<file path="src/rtl/div_pkg.sv">
// Shared widths, state encoding and divide-by-zero constant for the
// sequential restoring divider.
package div_pkg;

  localparam int DW_DEF = 8;
  localparam int VW_DEF = 4;

  localparam logic [DW_DEF-1:0] DZ_QUOT = '1;

  typedef enum logic [1:0] {
    IDLE = 2'd0,
    CALC = 2'd1,
    DONE = 2'd2
  } state_t;

endpackage

</file>
<file path="src/rtl/div_step.sv">
// One restoring-division iteration: shift in the next dividend bit,
// compare against the divisor and conditionally subtract.
module div_step #(
  parameter int VW = 4
) (
  input  logic [VW-1:0] pr_in,
  input  logic          dvd_bit,
  input  logic [VW-1:0] divisor,
  output logic [VW-1:0] pr_out,
  output logic          q_bit
);

  logic [VW:0]   t;
  logic [VW-1:0] diff;

  assign t     = {pr_in, dvd_bit};
  assign q_bit = (t >= {1'b0, divisor});
  // When t >= divisor the true difference is below divisor, so the
  // low VW bits of a VW-bit subtraction are already exact.
  assign diff   = t[VW-1:0] - divisor;
  assign pr_out = q_bit ? diff : t[VW-1:0];

endmodule

</file>
<file path="src/rtl/seq_div_8by4.sv">
// Iterative 8-by-4 unsigned restoring divider, one quotient bit per clock,
// valid/ready handshake on operands and result.
module seq_div_8by4
  import div_pkg::*;
#(
  parameter int DW = DW_DEF,
  parameter int VW = VW_DEF
) (
  input  logic          clk,
  input  logic          rst,
  input  logic          in_valid,
  output logic          in_ready,
  input  logic [DW-1:0] dividend,
  input  logic [VW-1:0] divisor,
  output logic          out_valid,
  input  logic          out_ready,
  output logic [DW-1:0] quotient,
  output logic [VW-1:0] remainder,
  output logic          div_by_zero
);

  localparam int CW = (DW > 1) ? $clog2(DW) : 1;

  state_t        state_reg, state_next;
  logic [CW-1:0] cnt_reg;
  logic [DW-1:0] q_reg;
  logic [VW-1:0] pr_reg;
  logic [VW-1:0] divisor_reg;
  logic          dz_reg;

  logic [VW-1:0] step_pr;
  logic          step_q;
  logic          last_iter;

  div_step #(.VW(VW)) u_step (
    .pr_in   (pr_reg),
    .dvd_bit (q_reg[DW-1]),
    .divisor (divisor_reg),
    .pr_out  (step_pr),
    .q_bit   (step_q)
  );

  assign last_iter = (cnt_reg == CW'(DW - 1));

  always_comb begin
    state_next = state_reg;
    case (state_reg)
      IDLE: if (in_valid) state_next = CALC;
      // A zero divisor spends one cycle in CALC with its result already
      // loaded, giving it a one-cycle latency like a single iteration.
      CALC: if (dz_reg || last_iter) state_next = DONE;
      DONE: if (out_ready) state_next = IDLE;
      default: state_next = IDLE;
    endcase
  end

  always_ff @(posedge clk) begin
    if (rst) begin
      state_reg   <= IDLE;
      cnt_reg     <= '0;
      q_reg       <= '0;
      pr_reg      <= '0;
      divisor_reg <= '0;
      dz_reg      <= 1'b0;
    end else begin
      state_reg <= state_next;
      case (state_reg)
        IDLE: begin
          if (in_valid) begin
            divisor_reg <= divisor;
            cnt_reg     <= '0;
            if (divisor == '0) begin
              q_reg  <= DZ_QUOT;
              pr_reg <= dividend[VW-1:0];
              dz_reg <= 1'b1;
            end else begin
              q_reg  <= dividend;
              pr_reg <= '0;
              dz_reg <= 1'b0;
            end
          end
        end
        CALC: begin
          if (!dz_reg) begin
            q_reg   <= {q_reg[DW-2:0], step_q};
            pr_reg  <= step_pr;
            cnt_reg <= last_iter ? '0 : cnt_reg + CW'(1);
          end
        end
        default: ;
      endcase
    end
  end

  assign in_ready    = (state_reg == IDLE) && !rst;
  assign out_valid   = (state_reg == DONE);
  assign quotient    = q_reg;
  assign remainder   = pr_reg;
  assign div_by_zero = dz_reg;

endmodule
</file>
<file path="config.mk">
export PLATFORM = asap7
export DESIGN_NAME = seq_div_8by4
export DESIGN_NICKNAME = d
export VERILOG_FILES = /design/src/rtl/div_pkg.sv /design/src/rtl/div_step.sv /design/src/rtl/seq_div_8by4.sv
export SDC_FILE = /design/constraint.sdc
export NUM_CORES = 1
export LEC_CHECK = 0
export ABC_AREA = 1
export BUFFER_PORTS_ARGS = -buffer_cell BUFx4_ASAP7_75t_R
export CELL_PAD_IN_SITES_DETAIL_PLACEMENT = 1
export CELL_PAD_IN_SITES_GLOBAL_PLACEMENT = 2
export CORE_UTILIZATION = 37
export CORNER = WC
export CTS_BUF_LIST = BUFx4_ASAP7_75t_R BUFx8_ASAP7_75t_R BUFx16f_ASAP7_75t_R
export DETAILED_ROUTE_END_ITERATION = 10
export GPL_ROUTABILITY_DRIVEN = 0
export GPL_TIMING_DRIVEN = 0
export PLACE_DENSITY_LB_ADDON = 0.1
export SYNTH_ARGS = -nofsm -noshare
export SYNTH_HDL_FRONTEND = slang
export SYNTH_SLANG_ARGS = --single-unit
</file>
<file path="constraint.sdc">
# times in ps, capacitances in fF
create_clock -name clk -period 990 [get_ports clk]
set_input_delay 0 -clock clk [delete_from_list [all_inputs] [get_ports clk]]
set_output_delay 0 -clock clk [all_outputs]
set_load 10 [all_outputs]
</file>
==> results.md, run 1 <==
* First element of the critical path: state_reg[1]
* Peak Freq at ~2400 MHz
* Status: complete, no violations
* Non-filler instance count after layout at 276
* Number of hold violations in the final report at 0
* Number of optimization iterations in the first detailed-route pass at 3
* Source-to-sink clock delay at the later pin of the worst-skew pair at between 70 and 80 ps
* Global route overflow at 0
* Max FO, Critical Path at 10
* Worst r2r src: state_reg[1]
* Worst setup path class: flip-flop to flip-flop
* Vias in the first global route at 1663
* Unrepaired setup endpoints after global routing: false
* Core Rows at 27
* Wire length of the first global-routing pass at just over 700 um
* Final cell utilization of the core at 0.497
* CTS tree: done
* Setup_tns at 0 ps
* Actual slew at the worst max-slew pin at approximately 110 ps
* Min-Delay Path Depth at 3
* Crit path arrival time at 473 ps
* Hold buffer count at CTS at 18
* Synth Flop Type: DFFHQNx1
* Capture endpoint of the worst hold path: divisor_reg[3]
* Shortest period the worst path allows at just over 400 ps
* Clock H-tree levels at 1
* Hold Crit Class: input port to flip-flop
* Cell Area, Placed at ~25 um^2
* Arithmetic-cell share of the synthesized area counting full adders, half adders and majority gates at 0.00997
* WP data required at between 1000 and 1500 ps
* Total number of clock tree sinks at 22
* Xor-xnor portion of the synthesized cell area at 0.0392
* Pwr/cell area at ~2900 nW/um^2
* Count of routing violations after the opening detailed-route iteration at 5
* Aggregate global-route resource usage at 0.0635
* # Max-Cap Violations at 0
* HPWL reported at the end of detailed placement at 352 um
* Relative slew slack at 0.664
* I/O pins at 31
* Clock skew at ~4.5 ps
* Bufs on Longest Clock Path at 2
* ANT nets after route at 0
* Minimum setup slack among reg-to-reg paths at a little under 600 ps
* Crit start category: flip-flop
* Post-Syn Nets at around 190
* M2 Track Usage GR at 0.134
* Routing layer with the top usage in global route: M3
* Path depth of the worst reg2reg path at 9
* Async set-reset flop share out of synthesis at 0
* Final Max Tran Viols at 0
* M4 track demand over resource in global routing at 0.0162
* Synthesized-area fraction occupied by and/or/nand/nor cells at 0.157
* Final clock period utilization by the worst path at 0.416
* Overall die height at 9.44 um
* Number of flip-flops under the largest register name at 8
* Area of the die at 89.1 um^2
* Number of placed instances, taps included at between 200 and 300
* Largest net degree at the start of global routing at 14
* Die width at 9.44 um
* Total Nets Final at 240
* Growth of design area from synthesis to finish at 30.9%
* Endpoint type of the worst setup path: flip-flop
* CTS root buf: BUFx4
* Startpoint of the most critical hold path: divisor[3]
* Routed wire length per instance at 1.61 um
* Syn Std Cell Area at a little over 20 um^2
* Total of buffers placed on input and output ports at 30
* Syn Area/Cell at roughly 0.12 um^2
* Number of vias per cell after detailed routing at between 5 and 6
* Peak supply drop at 670 uV
* Compound-Gate Fraction of Synth Area at 0.365
* Final setup violation count at 0
* Final Instance Area at 26.8 um^2
* Detailed-route DRC error count at 0
* Sequential fraction of the synthesis area at 0.313
* Main combinational cell family by area after synthesis: compound AO/OA/AOI/OAI gates
* Initial Util at 0.380
* Leakage dissipation at about 320 nW
* Reg2reg end: remainder[2]
* Final wirelength at about 440 um
* Global routing M3 resource utilization at 0.138
* Yosys reg bits at 22
* Core ar. at 53.9 um^2
* Fraction of layout instances using a drive strength above 1 at 0.441
* Total CTS buffers at 3
* Number of different library cells in the post-synthesis netlist at 28
* Clock transition time at the flip-flop clock pins of the worst setup and hold paths at 40 ps
* Cell count after synthesis at 170
* # Post-CTS Setup Buffers at 0
* Total number of yosys warnings at 1
* Number of diodes added for antenna fixing at 0
* Total vias in the final route at ~1600
* Total power at roughly 0.000078 W
* Resized cells post-CTS at 0
worst max-delay path, cell delays in order, from the launching register on:
cell      delay (ps)
DFFHQNx1          85
BUFx6f            37
INVx3             14
NOR2x2            44
INVx1             45
BUFx2             65
AOI21x1           32
OAI21x1           23
AOI21x1           20
BUFx2             28
kinds of logic (layout without fill, tap and decap cells):
| logic type | after synthesis | count (layout) |
|---|---|---|
| adders and majority gates | 1 | 1 |
| xor gates and xnor gates | 5 | 5 |
| and+or+nand+nor | 33 | 33 |
| DFF | 22 | 22 |
| buffers and inverters | 39 | 91 |
| AOI/OAI and AO/OA | 70 | 70 |
how the worst max path moves through the flow:
stage | to | slack [ps] | depth (start not counted)
3_3_place_gp | cnt_reg[2] | 582 | 8
3_5_place_dp | cnt_reg[2] | 578 | 8
2_1_floorplan | remainder[1] | 571 | 6
4_1_cts | cnt_reg[2] | 577 | 8
6_report | remainder[2] | 578 | 9
5_1_grt | remainder[2] | 560 | 9
final cells by class:
class | count | area (um^2)
multi-input combinational | 109 | 11.7
fill | 404 | 27.1
clock buffer | 3 | 0.306
sequential | 22 | 6.42
tap | 54 | 1.57
timing repair buffer | 48 | 4.37
inverter | 29 | 1.36
clock inverter | 1 | 0.0729
buffer | 10 | 0.991
stage by stage:
stage | setup WS [ps] | hold slack, ps
5_1_grt | 560 | 7.09
4_1_cts | 577 | 7.56
3_3_place_gp | 582 | 51.9
6_report | 578 | 8.95
2_1_floorplan | 571 | 13.2
3_5_place_dp | 578 | 53.7
report_power, final:
part | total, W | internal (W) | switching, W
Sequential | 0.0000270 | 0.0000246 | 0.00000232
Combinational | 0.0000400 | 0.0000168 | 0.0000230
Clock | 0.0000114 | 0.00000464 | 0.00000676
Total | 0.0000784 | 0.0000461 | 0.0000320
synth_stat cells, drive strengths merged, types with 2 or more instances:
master   n  area [um^2]
INV     29         1.36
OA211    2        0.233
BUF     10        0.991
OAI21    6        0.700
NOR2    11         1.08
AO21    18         1.57
XOR2     4        0.642
AOI21   20         2.33
AOI22    2        0.292
OR3      3        0.262
DFFHQN  22         6.42
OA21    17         1.74
AND2     3        0.321
NAND2   13         1.25
AO32     4        0.467
routing by layer:
| layer | wire [um] | vias up |
|---|---|---|
| M6 | 0 | 0 |
| M2 | 181 | 864 |
| M5 | 14 | 0 |
| M4 | 21 | 22 |
| M1 | - | 663 |
| M7 | 0 | - |
| M3 | 225 | 56 |
placed cells by master, fill, tap and decap left out, types with 6 or more instances in the layout:
cell and instances:
OA21x2 17, AOI21x1 20, AO21x1 18, NOR2x1 9, NAND2x1 11, OAI21x1 6, BUFx2 26, INVx1 25
DFFHQNx1 22, BUFx4 33
No activity file was read; power rests on OpenSTA's default activity.
==> run 2: changes to the inputs <==
--- a/config.mk
+++ b/config.mk
@@ -9,7 +9,7 @@
 export BUFFER_PORTS_ARGS = -buffer_cell BUFx4_ASAP7_75t_R
 export CELL_PAD_IN_SITES_DETAIL_PLACEMENT = 1
 export CELL_PAD_IN_SITES_GLOBAL_PLACEMENT = 2
-export CORE_UTILIZATION = 37
+export CORE_UTILIZATION = 35
 export CORNER = WC
 export CTS_BUF_LIST = BUFx4_ASAP7_75t_R BUFx8_ASAP7_75t_R BUFx16f_ASAP7_75t_R
 export DETAILED_ROUTE_END_ITERATION = 10
==> constraint.sdc (replaced) <==
# times in ps, capacitances in fF
create_clock -name clk -period 400 [get_ports clk]
set_input_delay 0 -clock clk [delete_from_list [all_inputs] [get_ports clk]]
set_output_delay 0 -clock clk [all_outputs]
set_load 10 [all_outputs]
==> run 2 against run 1 <==
  * Total power up 150%
  * Clock skew up 0.054 ps
  * Clock power up 130%
  * Combinational power up 150%
  * Utilization down 2.7 points
  * Count of clock-buffer cells in the layout unchanged
  * Maximum frequency up 6.6%
  * Worst hold slack worse by 8.5 ps
==> results.md, run 2 (synthesis gave the netlist of run 1 again) <==
* Status: complete, no violations
* Growth of design area from synthesis to finish at 32.1%
* Final clock period utilization by the worst path at 0.967
* Reg2reg end: cnt_reg[2]
* Clock skew at about 4.6 ps
* Cell Area, Placed at 25.2 um^2
* Slowest cell on the critical path: DFFHQNx1
* Max FO, Critical Path at 10
* Aggregate global-route resource usage at 0.0652
* Source-to-sink clock delay at the later pin of the worst-skew pair at 75 ps
* ANT nets after route at 0
* Number of hold violations in the final report at 0
* Pwr/cell area at 7110 nW/um^2
* Worst setup path class: flip-flop to flip-flop
* # Max-Cap Violations at 0
* Largest net degree at the start of global routing at 12
* Leading cell types in the layout, fill and taps excluded: BUFx4, BUFx2, INVx1
* Total power at just under 0.0002 W
* Sequential Power Share at 0.347
* I/O pins at 31
* Crit start category: flip-flop
* Endpoint type of the worst setup path: flip-flop
* HPWL reported at the end of detailed placement at 346 um
* Number of flip-flops under the largest register name at 8
* Routed wire length per instance at ~1.6 um
* Actual slew at the worst max-slew pin at ~110 ps
* Total Nets Final at 243
* Fraction of layout instances using a drive strength above 1 at 0.451
* Vias in the first global route at between 1500 and 2000
* Critical-path cell list: NAND2x2, NOR2x2, INVx4, AND2x4, BUFx12f, OR3x1, NAND2x1, AND3x2
* Final Max Tran Viols at 0
* Total of buffers placed on input and output ports at 30
* Clock H-tree levels at 1
* Highest cell delay on the worst timing path at 111 ps
* P_int at between 0.0001 and 0.00015 W
* Capture endpoint of the worst hold path: remainder[2]
* Number of vias per cell after detailed routing at slightly below 6
* Bufs on Longest Clock Path at 2
* FF/Latch Area at approximately 6.4 um^2
* Setup_tns at 0 ps
* Number of diodes added for antenna fixing at 0
* Final Instance Area at roughly 27 um^2
* Die width at between 9 and 10 um
* Hold Crit Class: input port to flip-flop
* Global route overflow at 0
* Part of the total power dissipated in the clock network at 0.135
* Worst r2r src: state_reg[0]
* Total vias in the final route at around 1600
* Multi-input gate area at about 12 um^2
* Detailed-route DRC error count at 0
* Shortest period the worst path allows at roughly 390 ps
* Area of the die at approximately 93 um^2
* Min-Delay Path Depth at 4
* Count of routing violations after the opening detailed-route iteration at 15
* Number of optimization iterations in the first detailed-route pass at 2
* Count of fill cells added during filler insertion at 410
* Startpoint of the most critical hold path: dividend[2]
* Relative slew slack at 0.643
* Path depth of the worst reg2reg path at 8
* Worst hold slack across all endpoints at between 0.4 and 0.5 ps
* CTS root buf: BUFx4
* Leakage dissipation at 327 nW
* Buf/Inv on CP at 2
* Initial Util at 0.356
* Peak Freq at approximately 2600 MHz
* Minimum setup slack among reg-to-reg paths at 13 ps
* Switching power as a share of total power at 0.406
* CTS tree: done
* Final setup violation count at 0
* Clock transition time at the flip-flop clock pins of the worst setup and hold paths at between 30 and 40 ps
* Dominant delay contributor by cell family on the critical path: simple AND/OR/NAND/NOR gates
* Proportion of power drawn by combinational gates at 0.518
* Commonest non-fill, non-tap cell in the layout: BUFx4
* Total number of clock tree sinks at 22
* Wire length of the first global-routing pass at 759 um
* Peak supply drop at approximately 1500 uV
* Core ar. at roughly 58 um^2
* Overall die height at approximately 9.6 um
* Unrepaired setup endpoints after global routing: false
* Crit path arrival time at around 450 ps
* Core Rows at 28
* Net switching component of the power at 0.0000781 W
* Final wirelength at 448 um
* WP data required at 459 ps
* Total CTS buffers at 3
[run 2: cell count changes in the layout (fill, tap and decap cells not counted), sizes merged]
cell	before	now
BUF	61	64
INV	30	29
[run 2: worst max path at each step]
stage	startpoint	endpoint	slack, ps	depth (start not counted)
6_report	state_reg[0]	cnt_reg[2]	13	8
5_1_grt	state_reg[0]	cnt_reg[2]	3	8
4_1_cts	state_reg[1]	cnt_reg[2]	11	9
3_5_place_dp	state_reg[0]	cnt_reg[2]	-12	8
3_3_place_gp	state_reg[0]	cnt_reg[2]	-10	8
2_1_floorplan	remainder[2]	remainder[0]	11	7
[run 2: cell type report]
type	count	share of cell area
multi-input cells	109	0.433
flip-flops and latches	22	0.237
repair buffers	51	0.170
well taps	56	0.0604
inverters	29	0.0518
plain buffers	10	0.0367
clock buffers	3	0.0113
[run 2: metal layers]
layer | GRT usage | vias to the layer above | wire (um)
M7 | 0 | - | 0
M6 | 0 | 0 | 0
M5 | 0.0203 | 2 | 22
M4 | 0.0172 | 29 | 23
M3 | 0.138 | 63 | 225
M2 | 0.140 | 866 | 175
M1 | - | 668 | -
[run 2: tightest hold or removal path, stage by stage]
cell	delay, ps
BUFx4	33
AND2x2	34
AOI21x1	18
AOI21x1	15
[run 2: power groups by stage]
stage	clock (W)	sequential, W	combinational [W]
after global routing	0.0000279	0.0000671	0.000104
after global placement	0	0.0000687	0.0000960
after CTS	0.0000263	0.0000668	0.000100
after floorplan	0	0.0000680	0.0000788
final	0.0000259	0.0000667	0.0000997
after detailed placement	0	0.0000688	0.0000967
[run 2: what timing repair did]
| action | in CTS | in global routing |
|---|---|---|
| setup endpoints to repair | 4 | 1 |
| resized for setup | 2 | 0 |
| pin swaps | 1 | 0 |
| setup buffers | 3 | 1 |
| hold endpoints to repair | 13 | 0 |
| hold buffers | 17 | 0 |
[run 2: stage by stage]
stage | std cells | worst slack (ps) | utilization
floorplan | 170 | 11.4 | -
global placement | 256 | -9.55 | 0.437
detailed placement | 256 | -11.7 | 0.437
CTS | 279 | 11.4 | 0.469
global route | 280 | 2.90 | 0.470
finish | 280 | 13.3 | 0.470
==> run 3: changes to the inputs <==
--- a/config.mk
+++ b/config.mk
@@ -15,7 +15,7 @@
 export DETAILED_ROUTE_END_ITERATION = 10
 export GPL_ROUTABILITY_DRIVEN = 0
 export GPL_TIMING_DRIVEN = 0
-export PLACE_DENSITY_LB_ADDON = 0.1
+export PLACE_DENSITY = 0.89
 export SYNTH_ARGS = -nofsm -noshare
 export SYNTH_HDL_FRONTEND = slang
 export SYNTH_SLANG_ARGS = --single-unit
==> run 3 against run 2 <==
  * First-iteration DRC count fell by 6.7%
  * Worst hold slack improved by 8.7 ps
  * Count of clock-buffer cells in the layout rose by 1
  * Clock skew fell by 0.98 ps
  * Total power rose by 4.1%
  * Critical endpoint unchanged
==> results.md, run 3 (synthesis gave the netlist of run 1 again) <==
* Minimum setup slack among reg-to-reg paths at 15 ps
* Area of the die at slightly above 90 um^2
* Slowest cell on the critical path: DFFHQNx1
* Peak supply drop at around 1800 uV
* Number of optimization iterations in the first detailed-route pass at 3
* Shortest period the worst path allows at around 390 ps
* Count of routing violations after the opening detailed-route iteration at 14
* Multi-input gate area at approximately 12 um^2
* FF/Latch Area at 6.42 um^2
* Critical-path cell list: BUFx3, NOR2x2, NAND2x2, AND2x4, BUFx12f, OR3x1, NAND2x1, AND3x2
* Number of flip-flops under the largest register name at 8
* Number of diodes added for antenna fixing at 0
* Number of hold violations in the final report at 0
* Number of placed instances, taps included at 256
* # Max-Cap Violations at 0
* WP data required at 460 ps
* Dominant delay contributor by cell family on the critical path: simple AND/OR/NAND/NOR gates
* Pwr/cell area at 7270 nW/um^2
* Total number of clock tree sinks at 22
* Die width at ~9.6 um
* Vias in the first global route at roughly 1600
* Detailed-route DRC error count at 0
* Aggregate global-route resource usage at 0.0611
* Routed wire length per instance at around 1.5 um
* Source-to-sink clock delay at the later pin of the worst-skew pair at ~76 ps
* Capture endpoint of the worst hold path: div_by_zero
* Non-filler instance count after layout at between 200 and 300
* Status: complete, no violations
* Crit start category: flip-flop
* Growth of design area from synthesis to finish at 34.5%
* Overall die height at 9.65 um
* Hold Crit Class: input port to flip-flop
* Final wirelength at around 430 um
* Unrepaired setup endpoints after global routing: false
* Buf/Inv on CP at 2
* Total power at approximately 0.0002 W
* Peak Freq at between 2000 and 3000 MHz
* Total of buffers placed on input and output ports at 30
* Wire length of the first global-routing pass at roughly 700 um
* Crit path arrival time at 445 ps
* Fraction of layout instances using a drive strength above 1 at 0.463
* Core ar. at about 58 um^2
* Leakage dissipation at between 300 and 400 nW
* Largest net degree at the start of global routing at 13
* CTS tree: done
* Path depth of the worst reg2reg path at 8
* Min-Delay Path Depth at 4
* Reg2reg end: cnt_reg[2]
* Number of vias per cell after detailed routing at ~5.7
* HPWL reported at the end of detailed placement at 322 um
* Commonest non-fill, non-tap cell in the layout: BUFx4
* Max FO, Critical Path at 10
* Endpoint type of the worst setup path: flip-flop
* Count of fill cells added during filler insertion at 414
* Clock transition time at the flip-flop clock pins of the worst setup and hold paths at around 37 ps
* Core Rows at 28
* Initial Util at 0.356
* ANT nets after route at 0
* Clock skew at 3.62 ps
* Total CTS buffers at 3
* Relative slew slack at 0.667
* Actual slew at the worst max-slew pin at roughly 110 ps
* Total Nets Final at 247
* Bufs on Longest Clock Path at 2
* Worst path depth at 8
* Leading cell types in the layout, fill and taps excluded: BUFx4, BUFx2, INVx1
* Global route overflow at 0
* CTS root buf: BUFx4
* Final Max Tran Viols at 0
* Final clock period utilization by the worst path at 0.963
* Startpoint of the most critical hold path: in_valid
* Worst setup path class: flip-flop to flip-flop
* Highest cell delay on the worst timing path at about 99 ps
* Final setup violation count at 0
* Setup_tns at 0 ps
* I/O pins at 31
* Total vias in the final route at about 1600
* Worst r2r src: state_reg[0]
* Clock H-tree levels at 1
run 3: cell count changes in the layout (fill, tap and decap cells not counted):
cell | before | now
BUFx2 | 29 | 32
BUFx8 | 0 | 1
BUFx3 | 0 | 1
run 3: how the worst max path moves through the flow:
stage / start / endpoint / slack [ps]
global route: state_reg[0] / cnt_reg[2] / 2
finish: state_reg[0] / cnt_reg[2] / 15
detailed placement: state_reg[0] / cnt_reg[2] / -13
CTS: state_reg[1] / cnt_reg[2] / 3
floorplan: remainder[2] / remainder[0] / 11
global placement: state_reg[0] / cnt_reg[2] / -10
run 3: what timing repair did:
action,in CTS,in global routing
resized for setup,2,0
pin swaps,0,1
setup endpoints to repair,3,1
hold buffers,18,0
gates cloned,0,0
hold endpoints to repair,14,0
setup buffers,3,4
run 3: cell type report:
type / count / share of cell area
multi-input cells: 109 / 0.425
flip-flops and latches: 22 / 0.233
repair buffers: 55 / 0.178
well taps: 56 / 0.0593
inverters: 29 / 0.0508
plain buffers: 10 / 0.0360
clock buffers: 4 / 0.0175
run 3: worst reg2reg max path, stage delays in order (launching register included):
cell,delay (ps)
DFFHQNx1,99
BUFx3,43
NOR2x2,28
NAND2x2,23
AND2x4,35
BUFx12f,29
OR3x1,51
NAND2x1,20
AND3x2,42
run 3: routing by layer:
layer	vias to the layer above	routed length, um	track usage
M3	52	211	0.122
M5	0	21	0.0189
M7	-	0	0
M6	0	0	0
M2	859	174	0.134
M4	24	24	0.0218
M1	677	-	-
run 3: report_power, final:
group / internal (W) / switching (W) / total [W]
Clock: 0.0000172 / 0.0000159 / 0.0000331
Sequential: 0.0000610 / 0.00000552 / 0.0000666
Combinational: 0.0000431 / 0.0000572 / 0.000101
Total: 0.000121 / 0.0000786 / 0.000200
run 3: metrics by stage:
step	worst slack [ps]	hold WS, ps	instance area, um^2	util
detailed placement	-12.9	52.7	25.2	0.437
finish	14.9	9.15	27.5	0.478
floorplan	11.4	13.2	20.5	-
global route	2.29	7.52	27.5	0.478
CTS	3.12	8.81	27.2	0.473
global placement	-9.98	52.3	25.2	0.437
